===== src/rtl/sprite_draw_datapath.sv =====
// Sprite draw datapath: scans a bird (4x4) or wall (8x120) rectangle one pixel per
// cycle into registered VGA x/y/colour/plot, then pulses flag for the controller.
module sprite_draw_datapath (
    input  logic       clk,
    input  logic       resetn,
    input  logic [3:0] cur_state,
    input  logic       cmd_valid,
    input  logic [6:0] bird_y,
    input  logic [7:0] wall_x,
    input  logic [6:0] gap_y,
    output logic [7:0] x,
    output logic [6:0] y,
    output logic [2:0] colour,
    output logic       plot,
    output logic       flag,
    output logic       busy
);

    typedef enum logic [1:0] {
        ST_IDLE = 2'd0,
        ST_SCAN = 2'd1,
        ST_DONE = 2'd2
    } state_t;

    localparam logic [3:0] CMD_ERASE_BIRD = 4'b0001;
    localparam logic [3:0] CMD_DRAW_BIRD  = 4'b0010;
    localparam logic [3:0] CMD_ERASE_WALL = 4'b0011;
    localparam logic [3:0] CMD_DRAW_WALL  = 4'b0100;

    function automatic logic is_bird_cmd(input logic [3:0] cmd);
        return (cmd == CMD_ERASE_BIRD) || (cmd == CMD_DRAW_BIRD);
    endfunction

    function automatic logic is_wall_cmd(input logic [3:0] cmd);
        return (cmd == CMD_ERASE_WALL) || (cmd == CMD_DRAW_WALL);
    endfunction

    function automatic logic [2:0] colour_of(input logic [3:0] cmd);
        logic [2:0] c;
        case (cmd)
            CMD_DRAW_BIRD: c = 3'b110;
            CMD_DRAW_WALL: c = 3'b010;
            default:       c = 3'b000;
        endcase
        return c;
    endfunction

    state_t      state_r;
    state_t      state_s;
    logic [3:0]  cmd_r;
    logic [7:0]  base_x_r;
    logic [6:0]  base_y_r;
    logic [6:0]  gap_r;
    logic [2:0]  col_r;
    logic [6:0]  row_r;

    logic        accept_s;
    logic        wall_s;
    logic [2:0]  col_max_s;
    logic [6:0]  row_max_s;
    logic        last_s;
    logic [8:0]  px_s;
    logic [8:0]  py_s;
    logic [7:0]  gap_lo_s;
    logic [7:0]  gap_hi_s;
    logic        in_gap_s;
    logic        pix_on_s;

    assign accept_s = (state_r == ST_IDLE) && cmd_valid;

    // Pixel geometry for the latched command and the current scan position
    always_comb begin
        wall_s    = is_wall_cmd(cmd_r);
        col_max_s = wall_s ? 3'd7 : 3'd3;
        row_max_s = wall_s ? 7'd119 : 7'd3;
        last_s    = (col_r == col_max_s) && (row_r == row_max_s);
        px_s      = {1'b0, base_x_r} + {6'b000000, col_r};
        py_s      = {2'b00, base_y_r} + {2'b00, row_r};
        // 8-bit gap bounds so a gap running past row 119 clips instead of wrapping
        gap_lo_s  = {1'b0, gap_r};
        gap_hi_s  = gap_lo_s + 8'd32;
        in_gap_s  = wall_s && (py_s[7:0] >= gap_lo_s) && (py_s[7:0] < gap_hi_s);
        pix_on_s  = (px_s <= 9'd159) && (py_s <= 9'd119) && !in_gap_s;
    end

    // Next-state logic; NOP codes skip the scan entirely
    always_comb begin
        state_s = state_r;
        case (state_r)
            ST_IDLE: begin
                if (accept_s) begin
                    if (is_bird_cmd(cur_state) || is_wall_cmd(cur_state)) begin
                        state_s = ST_SCAN;
                    end else begin
                        state_s = ST_DONE;
                    end
                end else begin
                    state_s = ST_IDLE;
                end
            end
            ST_SCAN: begin
                if (last_s) begin
                    state_s = ST_DONE;
                end else begin
                    state_s = ST_SCAN;
                end
            end
            ST_DONE: state_s = ST_IDLE;
            default: state_s = ST_IDLE;
        endcase
    end

    // State register
    always_ff @(posedge clk or negedge resetn) begin
        if (!resetn) begin
            state_r <= ST_IDLE;
        end else begin
            state_r <= state_s;
        end
    end

    // Command latch: inputs are frozen at accept for the whole command
    always_ff @(posedge clk or negedge resetn) begin
        if (!resetn) begin
            cmd_r    <= 4'd0;
            base_x_r <= 8'd0;
            base_y_r <= 7'd0;
            gap_r    <= 7'd0;
        end else if (accept_s) begin
            cmd_r    <= cur_state;
            base_x_r <= is_bird_cmd(cur_state) ? 8'd40 : wall_x;
            base_y_r <= is_bird_cmd(cur_state) ? bird_y : 7'd0;
            gap_r    <= gap_y;
        end
    end

    // Row-major scan counters, x inner
    always_ff @(posedge clk or negedge resetn) begin
        if (!resetn) begin
            col_r <= 3'd0;
            row_r <= 7'd0;
        end else if (accept_s) begin
            col_r <= 3'd0;
            row_r <= 7'd0;
        end else if (state_r == ST_SCAN) begin
            if (col_r == col_max_s) begin
                col_r <= 3'd0;
                row_r <= row_r + 7'd1;
            end else begin
                col_r <= col_r + 3'd1;
            end
        end
    end

    // Registered VGA and handshake outputs
    always_ff @(posedge clk or negedge resetn) begin
        if (!resetn) begin
            x      <= 8'd0;
            y      <= 7'd0;
            colour <= 3'd0;
            plot   <= 1'b0;
            flag   <= 1'b0;
            busy   <= 1'b0;
        end else begin
            case (state_r)
                ST_SCAN: begin
                    x      <= px_s[7:0];
                    y      <= py_s[6:0];
                    colour <= colour_of(cmd_r);
                    plot   <= pix_on_s;
                    flag   <= 1'b0;
                    busy   <= 1'b1;
                end
                ST_DONE: begin
                    plot <= 1'b0;
                    flag <= 1'b1;
                    busy <= 1'b1;
                end
                default: begin
                    plot <= 1'b0;
                    flag <= 1'b0;
                    busy <= 1'b0;
                end
            endcase
        end
    end

endmodule


===== config.mk =====
export PLATFORM = ihp-sg13g2
export DESIGN_NAME = sprite_draw_datapath
export DESIGN_NICKNAME = d
export VERILOG_FILES = /design/src/rtl/sprite_draw_datapath.sv
export SDC_FILE = /design/constraint.sdc
export NUM_CORES = 1
export LEC_CHECK = 0
export BUFFER_PORTS_ARGS = -buffer_cell sg13g2_buf_2
export CAP_MARGIN = 0
export CORE_MARGIN = 20
export CORE_UTILIZATION = 55
export CTS_CLUSTER_DIAMETER = 50
export DETAILED_ROUTE_END_ITERATION = 7
export PLACE_DENSITY = 0.79
export SYNTH_ARGS = -nofsm -noshare
export SYNTH_HDL_FRONTEND = slang
export SYNTH_SLANG_ARGS = --single-unit

===== constraint.sdc =====
create_clock -name clk -period 5.6 [get_ports clk]
set_clock_uncertainty 0.15 [all_clocks]
set_input_delay 0.84 -clock clk [delete_from_list [all_inputs] [get_ports clk]]
set_output_delay 0.84 -clock clk [all_outputs]
set_load 0.1 [all_outputs]

==> flow_metrics.env, run 1 <==
export IMPL_yosysTopAreaCell="dfrbpq_1"
export IMPL_ys_types=34
export IMPL_rrSetupSlack_ps=3430
export IMPL_hpwl_um=7490
export IMPL_peakVddDrop_uv=2030
export IMPL_arrival_ps=2260
export IMPL_switching_share_pct=32.6
export IMPL_hold_slack_ps=131
export IMPL_synthToLayoutAreaGrowth_pct=15.4
export IMPL_start_kind="input pin"
export IMPL_cts_buffers=17
export IMPL_clkSinkCount=58
export IMPL_postCtsSetupRepairBufs=0
export IMPL_viasPerCell=6.01
export IMPL_design_core_area_um2=9950
export IMPL_syn_nets=365
export IMPL_synth_main_ff_cell="dfrbpq_1"
export IMPL_die_h_um=142
export IMPL_whs_path_depth=2
export IMPL_worst_path_max_fanout=8
export IMPL_leakagePower_nw=249
export IMPL_post_dp_cell_area_um2=6150
export IMPL_num_vias=2482
export IMPL_r2r_start="base_y_r[0]$_DFFE_PN0P_"
export IMPL_clk_latency_ps=330
export IMPL_crit_chain="buf_2, inv_1, or3_1, nor4_1, buf_1, or2_1"
export IMPL_finalHoldViolations=0
export IMPL_initial_utilization_pct=57.2
export IMPL_grt_usage_pct=6.89
export IMPL_dieArea_um2=20100
export IMPL_min_period_ps=2200
export IMPL_power_mw=1.72
export IMPL_maxCapViolCount=0
export IMPL_finalSetupTns_ps=0
export IMPL_cts_tree="built"
export IMPL_worstSetupEndpointType="register"
export IMPL_routabilityCongestion=0.496
export IMPL_grt_pass1_vias=2566
export IMPL_ys_warn_count=1
export IMPL_drt_iter0_markers=153
export IMPL_drt_total_wl_um=9620
export IMPL_synth_area_leaders="dfrbpq_1 (50%), xnor2_1 (6.4%), nand2_1 (5.7%)"
export IMPL_taps=0
export IMPL_fanout_violations=1
export IMPL_switchingPower_mw=0.560
export IMPL_status="complete, but fails checks"
export IMPL_synth_area_per_cell_um2=16.9
export IMPL_cp_required_ps=5660
export IMPL_pre_cts_slack_ps=3100
export IMPL_yosysTopAreaCellShare_pct=49.9
export IMPL_synth_seq_cells=58
export IMPL_violations="max-fanout violations"
export IMPL_placementRows=26
export IMPL_drv_slew=0
export IMPL_cts_root_buf="buf_4"
export IMPL_portBuffers=48
export IMPL_worst_setup_path_type="in -> reg"
export IMPL_powerDensity_nw_per_um2=262
export IMPL_cp_depth=6
export IMPL_slew_headroom_pct=67.4
export IMPL_drive_above_1_share_pct=17.4
export IMPL_yosysSeqAreaShare_pct=49.9
export IMPL_grt_overflow_total=0
export IMPL_num_io_pins=50
export IMPL_hold_end="x[1]$_DFFE_PN0P_"
export IMPL_setup_violations=0
export IMPL_grt_pass1_wl_um=15500
export IMPL_ctsHoldBuffers=0
export IMPL_yosysMostFrequentCell="dfrbpq_1"
export IMPL_drc=0
export IMPL_r2r_end="plot$_DFF_PN0_"
export IMPL_max_stage_delay_ps=680
export IMPL_postCtsResizedCells=0
export IMPL_syn_area_um2=5690
export IMPL_synthTopCellsByCount="dfrbpq_1 (58), nand2_1 (45), o21ai_1 (26)"
export IMPL_rsz0062_at_grt="no"
export IMPL_tightest_slew_ps=816
export IMPL_cp_startpoint="cmd_valid"
export IMPL_die_w_um=142
export IMPL_finalCritPeriodShare_pct=39.2
export IMPL_final_nets=438
export IMPL_cts_max_level=4
export IMPL_cpLargestDelayFamily="simple AND/OR/NAND/NOR gates"
export IMPL_n_antenna_cell=0
export IMPL_p_int_mw=1.16
export IMPL_wl_per_cell_um=23.3
export IMPL_hp_class="reg -> reg"
export IMPL_antenna_found_initial=0
export IMPL_syn_instance_count=336
export IMPL_worst_r2r_cell_count=9
export IMPL_fmax_ghz=0.455
export IMPL_stdcell_area_um2=6570
export IMPL_setup_slack_ps=3400
export IMPL_place_inst=390
export IMPL_final_util_pct=66.0
export IMPL_power_frac_comb_pct=31.1
export IMPL_stdcell_count=413
export IMPL_clk_pin_slew_ps=30
export IMPL_p_clk_share_pct=19.5
export IMPL_crit_slowest_cell="nor4_1"
export IMPL_clockBufferDepth=2
export IMPL_min_from="x[1]$_DFFE_PN0P_"
export IMPL_dr_pass1_iters=4
export IMPL_ant_nets=0
export IMPL_crit_buf_inv=3
export IMPL_grt_max_degree=17
export IMPL_pwr_share_seq_pct=49.4
-- layer usage --
layer   up-vias  share of wire (%)  wire length, µm  GRT usage [%]
Metal1     1343                  -                -              -
Metal2     1112                 56             5350           18.0
Metal3       27                 43             4130           10.5
Metal4        0                1.5              141              0
Metal5        -                  0                0              0
-- area by class of cell --
| type | count | area, µm² |
|---|---|---|
| clock buffer | 17 | 392 |
| clock inverter | 6 | 32.7 |
| fill | 486 | 3380 |
| inverter | 12 | 65.3 |
| multi-input combinational | 248 | 2630 |
| sequential | 58 | 2840 |
| tie | 1 | 7.26 |
| timing repair buffer | 71 | 602 |
-- flip-flops by register name, summed over array words and instances, names as in the netlist, 2 cells and up --
signal and count:
y 7, gap_r 7, base_y_r 7, row_r 7, base_x_r 8, cmd_r 4
state_r 2, colour 2, x 8, col_r 3
-- tightest hold or removal path, cell delays in order (launching register included) --
cell	delay, ps
dfrbpq_1	170
nand2_1	30
o21ai_1	40
-- layout by cell type (no fill, tap or decap), drive strengths merged --
master  count
or3         2
inv        18
nor2       22
a21o       11
buf        88
and3        5
nand2b      7
xor2       11
nor2b       8
nor3        8
nand3b      3
or4         2
a221oi      2
nor4        9
mux2       14
nand3      10
o21ai      26
nand4       2
xnor2      25
and2        5
a21oi      16
nand2      45
and4        2
a22oi       8
tielo       1
or2         5
dfrbpq     58
-- cell families after synthesis --
family | Yosys count | synth area share [%]
buffers and inverters | 29 | 3.76
DFF | 58 | 49.9
and+or+nand+nor | 135 | 21.1
xor gates and xnor gates | 36 | 9.18
other | 1 | 0.127
AOI/OAI and AO/OA | 63 | 11.4
muxes | 14 | 4.46
-- worst max path at each step --
| stage | to | slack (ps) |
|---|---|---|
| global route | plot$_DFF_PN0_ | 3280 |
| detailed placement | base_x_r[3]$_DFFE_PN0P_ | 3100 |
| CTS | base_x_r[5]$_DFFE_PN0P_ | 3420 |
| floorplan | base_y_r[4]$_DFFE_PN0P_ | 3590 |
| global placement | base_x_r[3]$_DFFE_PN0P_ | 3170 |
| finish | base_x_r[5]$_DFFE_PN0P_ | 3400 |
-- power groups by stage --
stage	Clock [mW]	Combinational, mW	Sequential, mW
3_5_place_dp	0	0.536	0.855
2_1_floorplan	0	0.238	1.03
6_report	0.335	0.535	0.850
5_1_grt	0.357	0.574	0.862
3_3_place_gp	0	0.526	0.849
4_1_cts	0.341	0.538	0.850
Power figures use the tool's default switching activity.
==> run 2, diff against run 1 <==
==> constraint.sdc (replaced) <==
create_clock -name clk -period 2.28 [get_ports clk]
set_clock_uncertainty 0.15 [all_clocks]
set_input_delay 0.342 -clock clk [delete_from_list [all_inputs] [get_ports clk]]
set_output_delay 0.342 -clock clk [all_outputs]
set_load 0.1 [all_outputs]
==> flow_metrics.env, run 2 (synthesis results as in run 1) <==
export IMPL_dr_pass1_iters=4
export IMPL_routabilityCongestion=0.496
export IMPL_grt_pass1_vias=2470
export IMPL_num_io_pins=50
export IMPL_start_kind="register"
export IMPL_final_common_cell="dfrbpq_1"
export IMPL_ant_nets=0
export IMPL_n_antenna_cell=0
export IMPL_violations="max-fanout violations"
export IMPL_switching_share_pct=32.7
export IMPL_drv_slew=0
export IMPL_final_nets=442
export IMPL_postCtsResizedCells=0
export IMPL_clockBufferDepth=2
export IMPL_cts_tree="built"
export IMPL_arrival_ps=2040
export IMPL_num_vias=2538
export IMPL_maxCapViolCount=0
export IMPL_grt_usage_pct=7.22
export IMPL_drc=0
export IMPL_cts_max_level=4
export IMPL_placementRows=26
export IMPL_fmax_ghz=0.502
export IMPL_worst_setup_path_type="reg -> reg"
export IMPL_setup_slack_ps=288
export IMPL_cts_root_buf="buf_4"
export IMPL_die_h_um=142
export IMPL_antenna_found_initial=0
export IMPL_hpwl_um=7720
export IMPL_tightest_slew_ps=366
export IMPL_min_from="gap_y[6]"
export IMPL_peakVddDrop_uv=8300
export IMPL_clk_latency_ps=330
export IMPL_p_clk_share_pct=19.6
export IMPL_drive_above_1_share_pct=17.7
export IMPL_rrSetupSlack_ps=290
export IMPL_rsz0062_at_grt="no"
export IMPL_final_util_pct=66.4
export IMPL_finalSetupTns_ps=0
export IMPL_grt_overflow_total=0
export IMPL_die_w_um=142
export IMPL_portBuffers=48
export IMPL_power_frac_comb_pct=31.1
export IMPL_synthToLayoutAreaGrowth_pct=16.1
export IMPL_drt_total_wl_um=10000
export IMPL_cts_buffers=17
export IMPL_status="complete, but fails checks"
export IMPL_clk_pin_slew_ps=30
export IMPL_ctsHoldBuffers=0
export IMPL_slew_headroom_pct=85.4
export IMPL_taps=0
export IMPL_setup_violations=0
export IMPL_reg_top3="base_x_r: 8 flops, x: 8 flops"
export IMPL_finalCritPeriodShare_pct=87.4
export IMPL_cp_startpoint="row_r[0]$_DFFE_PN0P_"
export IMPL_pwr_share_seq_pct=49.3
export IMPL_place_inst=394
export IMPL_finalHoldViolations=0
export IMPL_design_core_area_um2=9950
export IMPL_fillCellCount=481
export IMPL_clkSinkCount=58
export IMPL_worst_path_max_fanout=6
export IMPL_viasPerCell=6.09
export IMPL_leakagePower_nw=251
export IMPL_drt_iter0_markers=168
export IMPL_switchingPower_mw=1.39
export IMPL_hp_class="in -> reg"
export IMPL_hold_slack_ps=20.8
export IMPL_stdcell_count=417
export IMPL_worstSetupEndpointType="register"
export IMPL_cp_required_ps=2330
export IMPL_pre_cts_slack_ps=322
export IMPL_power_mw=4.24
export IMPL_fanout_violations=1
export IMPL_powerDensity_nw_per_um2=642
export IMPL_dieArea_um2=20100
export IMPL_post_dp_cell_area_um2=6190
export IMPL_p_int_mw=2.85
export IMPL_wl_per_cell_um=24.0
export IMPL_final_cell_mix="dfrbpq_1 (58), buf_2 (49), nand2_1 (45)"
export IMPL_r2r_start="row_r[0]$_DFFE_PN0P_"
export IMPL_stdcell_area_um2=6610
export IMPL_grt_pass1_wl_um=15900
export IMPL_grt_max_degree=17
export IMPL_postCtsSetupRepairBufs=0
export IMPL_initial_utilization_pct=57.2
export IMPL_min_period_ps=1990
-- run 2: worst paths after layout --
kind                                                end  depth (start not counted)
worst max-delay path                     plot$_DFF_PN0_                          9
worst min-delay path               gap_r[6]$_DFFE_PN0P_                          3
worst max register to register           plot$_DFF_PN0_                          9
worst min register to register         x[4]$_DFFE_PN0P_                          2
max in group asynchronous       base_x_r[2]$_DFFE_PN0P_                          4
min in group asynchronous       base_x_r[5]$_DFFE_PN0P_                          1
-- run 2: cell type report --
class	instances	area [µm²]	area share [%]
multi-input cells	248	2630	39.8
clock inverters	6	32.7	0.494
flip-flops and latches	58	2840	43.0
inverters	12	65.3	0.988
repair buffers	75	640	9.69
tie cells	1	7.26	0.110
clock buffers	17	392	5.93
-- run 2: layer usage --
metal   global-route usage (%)  share of wire (%)  routed length (µm)
Metal5                       0               0.29                  29
Metal4                  0.0471                3.1                 308
Metal3                    10.7                 42                4210
Metal2                    19.2                 55                5470
-- run 2: critical path, cell delays in order, from the launching register on --
cell	delay, ps
dfrbpq_1	250
and3_2	200
a21oi_2	40
a221oi_1	350
xnor2_1	210
nor2_1	60
or4_1	220
nand2_1	80
mux2_1	170
nor4_2	120
-- run 2: power groups by stage --
| stage | clock network [mW] | registers, mW | logic (mW) |
|---|---|---|---|
| floorplan | 0 | 2.53 | 0.585 |
| global placement | 0 | 2.09 | 1.30 |
| detailed placement | 0 | 2.10 | 1.32 |
| CTS | 0.842 | 2.09 | 1.33 |
| global route | 0.882 | 2.13 | 1.41 |
| finish | 0.830 | 2.09 | 1.32 |
==> run 3, diff against run 2 <==
--- a/config.mk
+++ b/config.mk
@@ -5,8 +5,8 @@
 export SDC_FILE = /design/constraint.sdc
 export NUM_CORES = 1
 export LEC_CHECK = 0
-export BUFFER_PORTS_ARGS = -buffer_cell sg13g2_buf_2
-export CAP_MARGIN = 0
+export BUFFER_PORTS_ARGS = -buffer_cell sg13g2_buf_4
+export CAP_MARGIN = 20
 export CORE_MARGIN = 20
 export CORE_UTILIZATION = 55
 export CTS_CLUSTER_DIAMETER = 50
==> flow_metrics.env, run 3 (synthesis results as in run 1) <==
export IMPL_placementRows=26
export IMPL_dr_pass1_iters=4
export IMPL_cts_tree="built"
export IMPL_pre_cts_slack_ps=332
export IMPL_ctsHoldBuffers=0
export IMPL_tightest_slew_ps=376
export IMPL_num_vias=2550
export IMPL_die_w_um=142
export IMPL_fanout_violations=1
export IMPL_antenna_found_initial=0
export IMPL_finalHoldViolations=0
export IMPL_fmax_ghz=0.487
export IMPL_routabilityCongestion=0.495
export IMPL_grt_pass1_vias=2580
export IMPL_drc=0
export IMPL_metal2_length_um=5380
export IMPL_grt_usage_pct=7.15
export IMPL_drt_total_wl_um=9910
export IMPL_grtUsagemetal2_pct=18.5
export IMPL_grt_overflow_total=0
export IMPL_hold_slack_ps=32.4
export IMPL_synthToLayoutAreaGrowth_pct=20.7
export IMPL_finalCritPeriodShare_pct=90.0
export IMPL_clk_pin_slew_ps=30
export IMPL_wl_per_cell_um=23.7
export IMPL_place_inst=395
export IMPL_cts_max_level=4
export IMPL_rrSetupSlack_ps=230
export IMPL_worstSetupEndpointType="register"
export IMPL_peakVddDrop_uv=6030
export IMPL_fillCellCount=464
export IMPL_final_util_pct=69.0
export IMPL_setup_slack_ps=228
export IMPL_ant_nets=0
export IMPL_start_kind="register"
export IMPL_clockBufferDepth=2
export IMPL_drv_slew=0
export IMPL_initial_utilization_pct=57.2
export IMPL_grt_busiest_layer="Metal2"
export IMPL_cts_buffers=17
export IMPL_drt_iter0_markers=129
export IMPL_hp_class="in -> reg"
export IMPL_clk_latency_ps=330
export IMPL_clkSinkCount=58
export IMPL_num_io_pins=50
export IMPL_dr_wl_metal3_um=4300
export IMPL_viasPerCell=6.10
export IMPL_postCtsSetupRepairBufs=0
export IMPL_stdcell_area_um2=6870
export IMPL_grt_max_degree=17
export IMPL_arrival_ps=2080
export IMPL_final_nets=443
export IMPL_violations="max-fanout violations"
export IMPL_stdcell_count=418
export IMPL_maxCapViolCount=0
export IMPL_status="complete, but fails checks"
export IMPL_cts_root_buf="buf_4"
export IMPL_n_antenna_cell=0
export IMPL_die_h_um=142
export IMPL_grt_pass1_wl_um=16000
export IMPL_final_cell_mix="dfrbpq_1 (58), buf_4 (49), nand2_1 (45)"
export IMPL_worst_setup_path_type="reg -> reg"
export IMPL_final_common_cell="dfrbpq_1"
export IMPL_power_mw=4.31
export IMPL_metal4_usage_pct=0
export IMPL_slew_headroom_pct=85.0
export IMPL_finalSetupTns_ps=0
export IMPL_drive_above_1_share_pct=17.2
export IMPL_setup_violations=0
export IMPL_metal3_usage_pct=11.0
export IMPL_postCtsResizedCells=0
export IMPL_leakagePower_nw=240
export IMPL_worst_path_max_fanout=7
export IMPL_cp_required_ps=2310
export IMPL_dieArea_um2=20100
export IMPL_rsz0062_at_grt="no"
export IMPL_reg_top3="base_x_r: 8 flops, x: 8 flops"
export IMPL_taps=0
export IMPL_hpwl_um=7730
export IMPL_design_core_area_um2=9950
export IMPL_min_period_ps=2050
export IMPL_powerDensity_nw_per_um2=628
export IMPL_wl_metal4_um=233
export IMPL_post_dp_cell_area_um2=6440
export IMPL_portBuffers=48
## run 3: report_power, final
part           switching, mW  internal (mW)
clock                  0.294          0.535
sequential             0.208           1.89
combinational          0.888          0.501
## run 3: critical path: stages (launching register included)
cell      delay, ps
dfrbpq_1        250
and3_2          190
a21oi_2          40
a221oi_1        360
xnor2_1         220
nor2_1           70
or4_1           220
nand2_1          70
mux2_1          180
nor4_2          160
## run 3: final timing paths
kind | cells past startpoint | start | end
max in group asynchronous | 3 | resetn | row_r[0]$_DFFE_PN0P_
min in group asynchronous | 1 | resetn | x[7]$_DFFE_PN0P_
min reg2reg | 2 | x[5]$_DFFE_PN0P_ | x[5]$_DFFE_PN0P_
min | 3 | wall_x[2] | base_x_r[2]$_DFFE_PN0P_
max reg2reg | 9 | base_y_r[0]$_DFFE_PN0P_ | plot$_DFF_PN0_
max | 9 | base_y_r[0]$_DFFE_PN0P_ | plot$_DFF_PN0_
## run 3: routing by layer
layer / vias up / share of wire [%]
Metal1: 1354 / -
Metal2: 1165 / 54
Metal3: 31 / 43
Metal4: 0 / 2.4
Metal5: - / 0
## run 3: area by class of cell
cell class / instances / area, µm² / area share, %
Timing Repair Buffer: 76 / 900 / 13.1
Inverter: 12 / 65.3 / 0.951
Clock buffer: 17 / 392 / 5.71
Sequential cell: 58 / 2840 / 41.4
Clock inverter: 6 / 32.7 / 0.475
Tie cell: 1 / 7.26 / 0.106
Multi-Input combinational cell: 248 / 2630 / 38.3
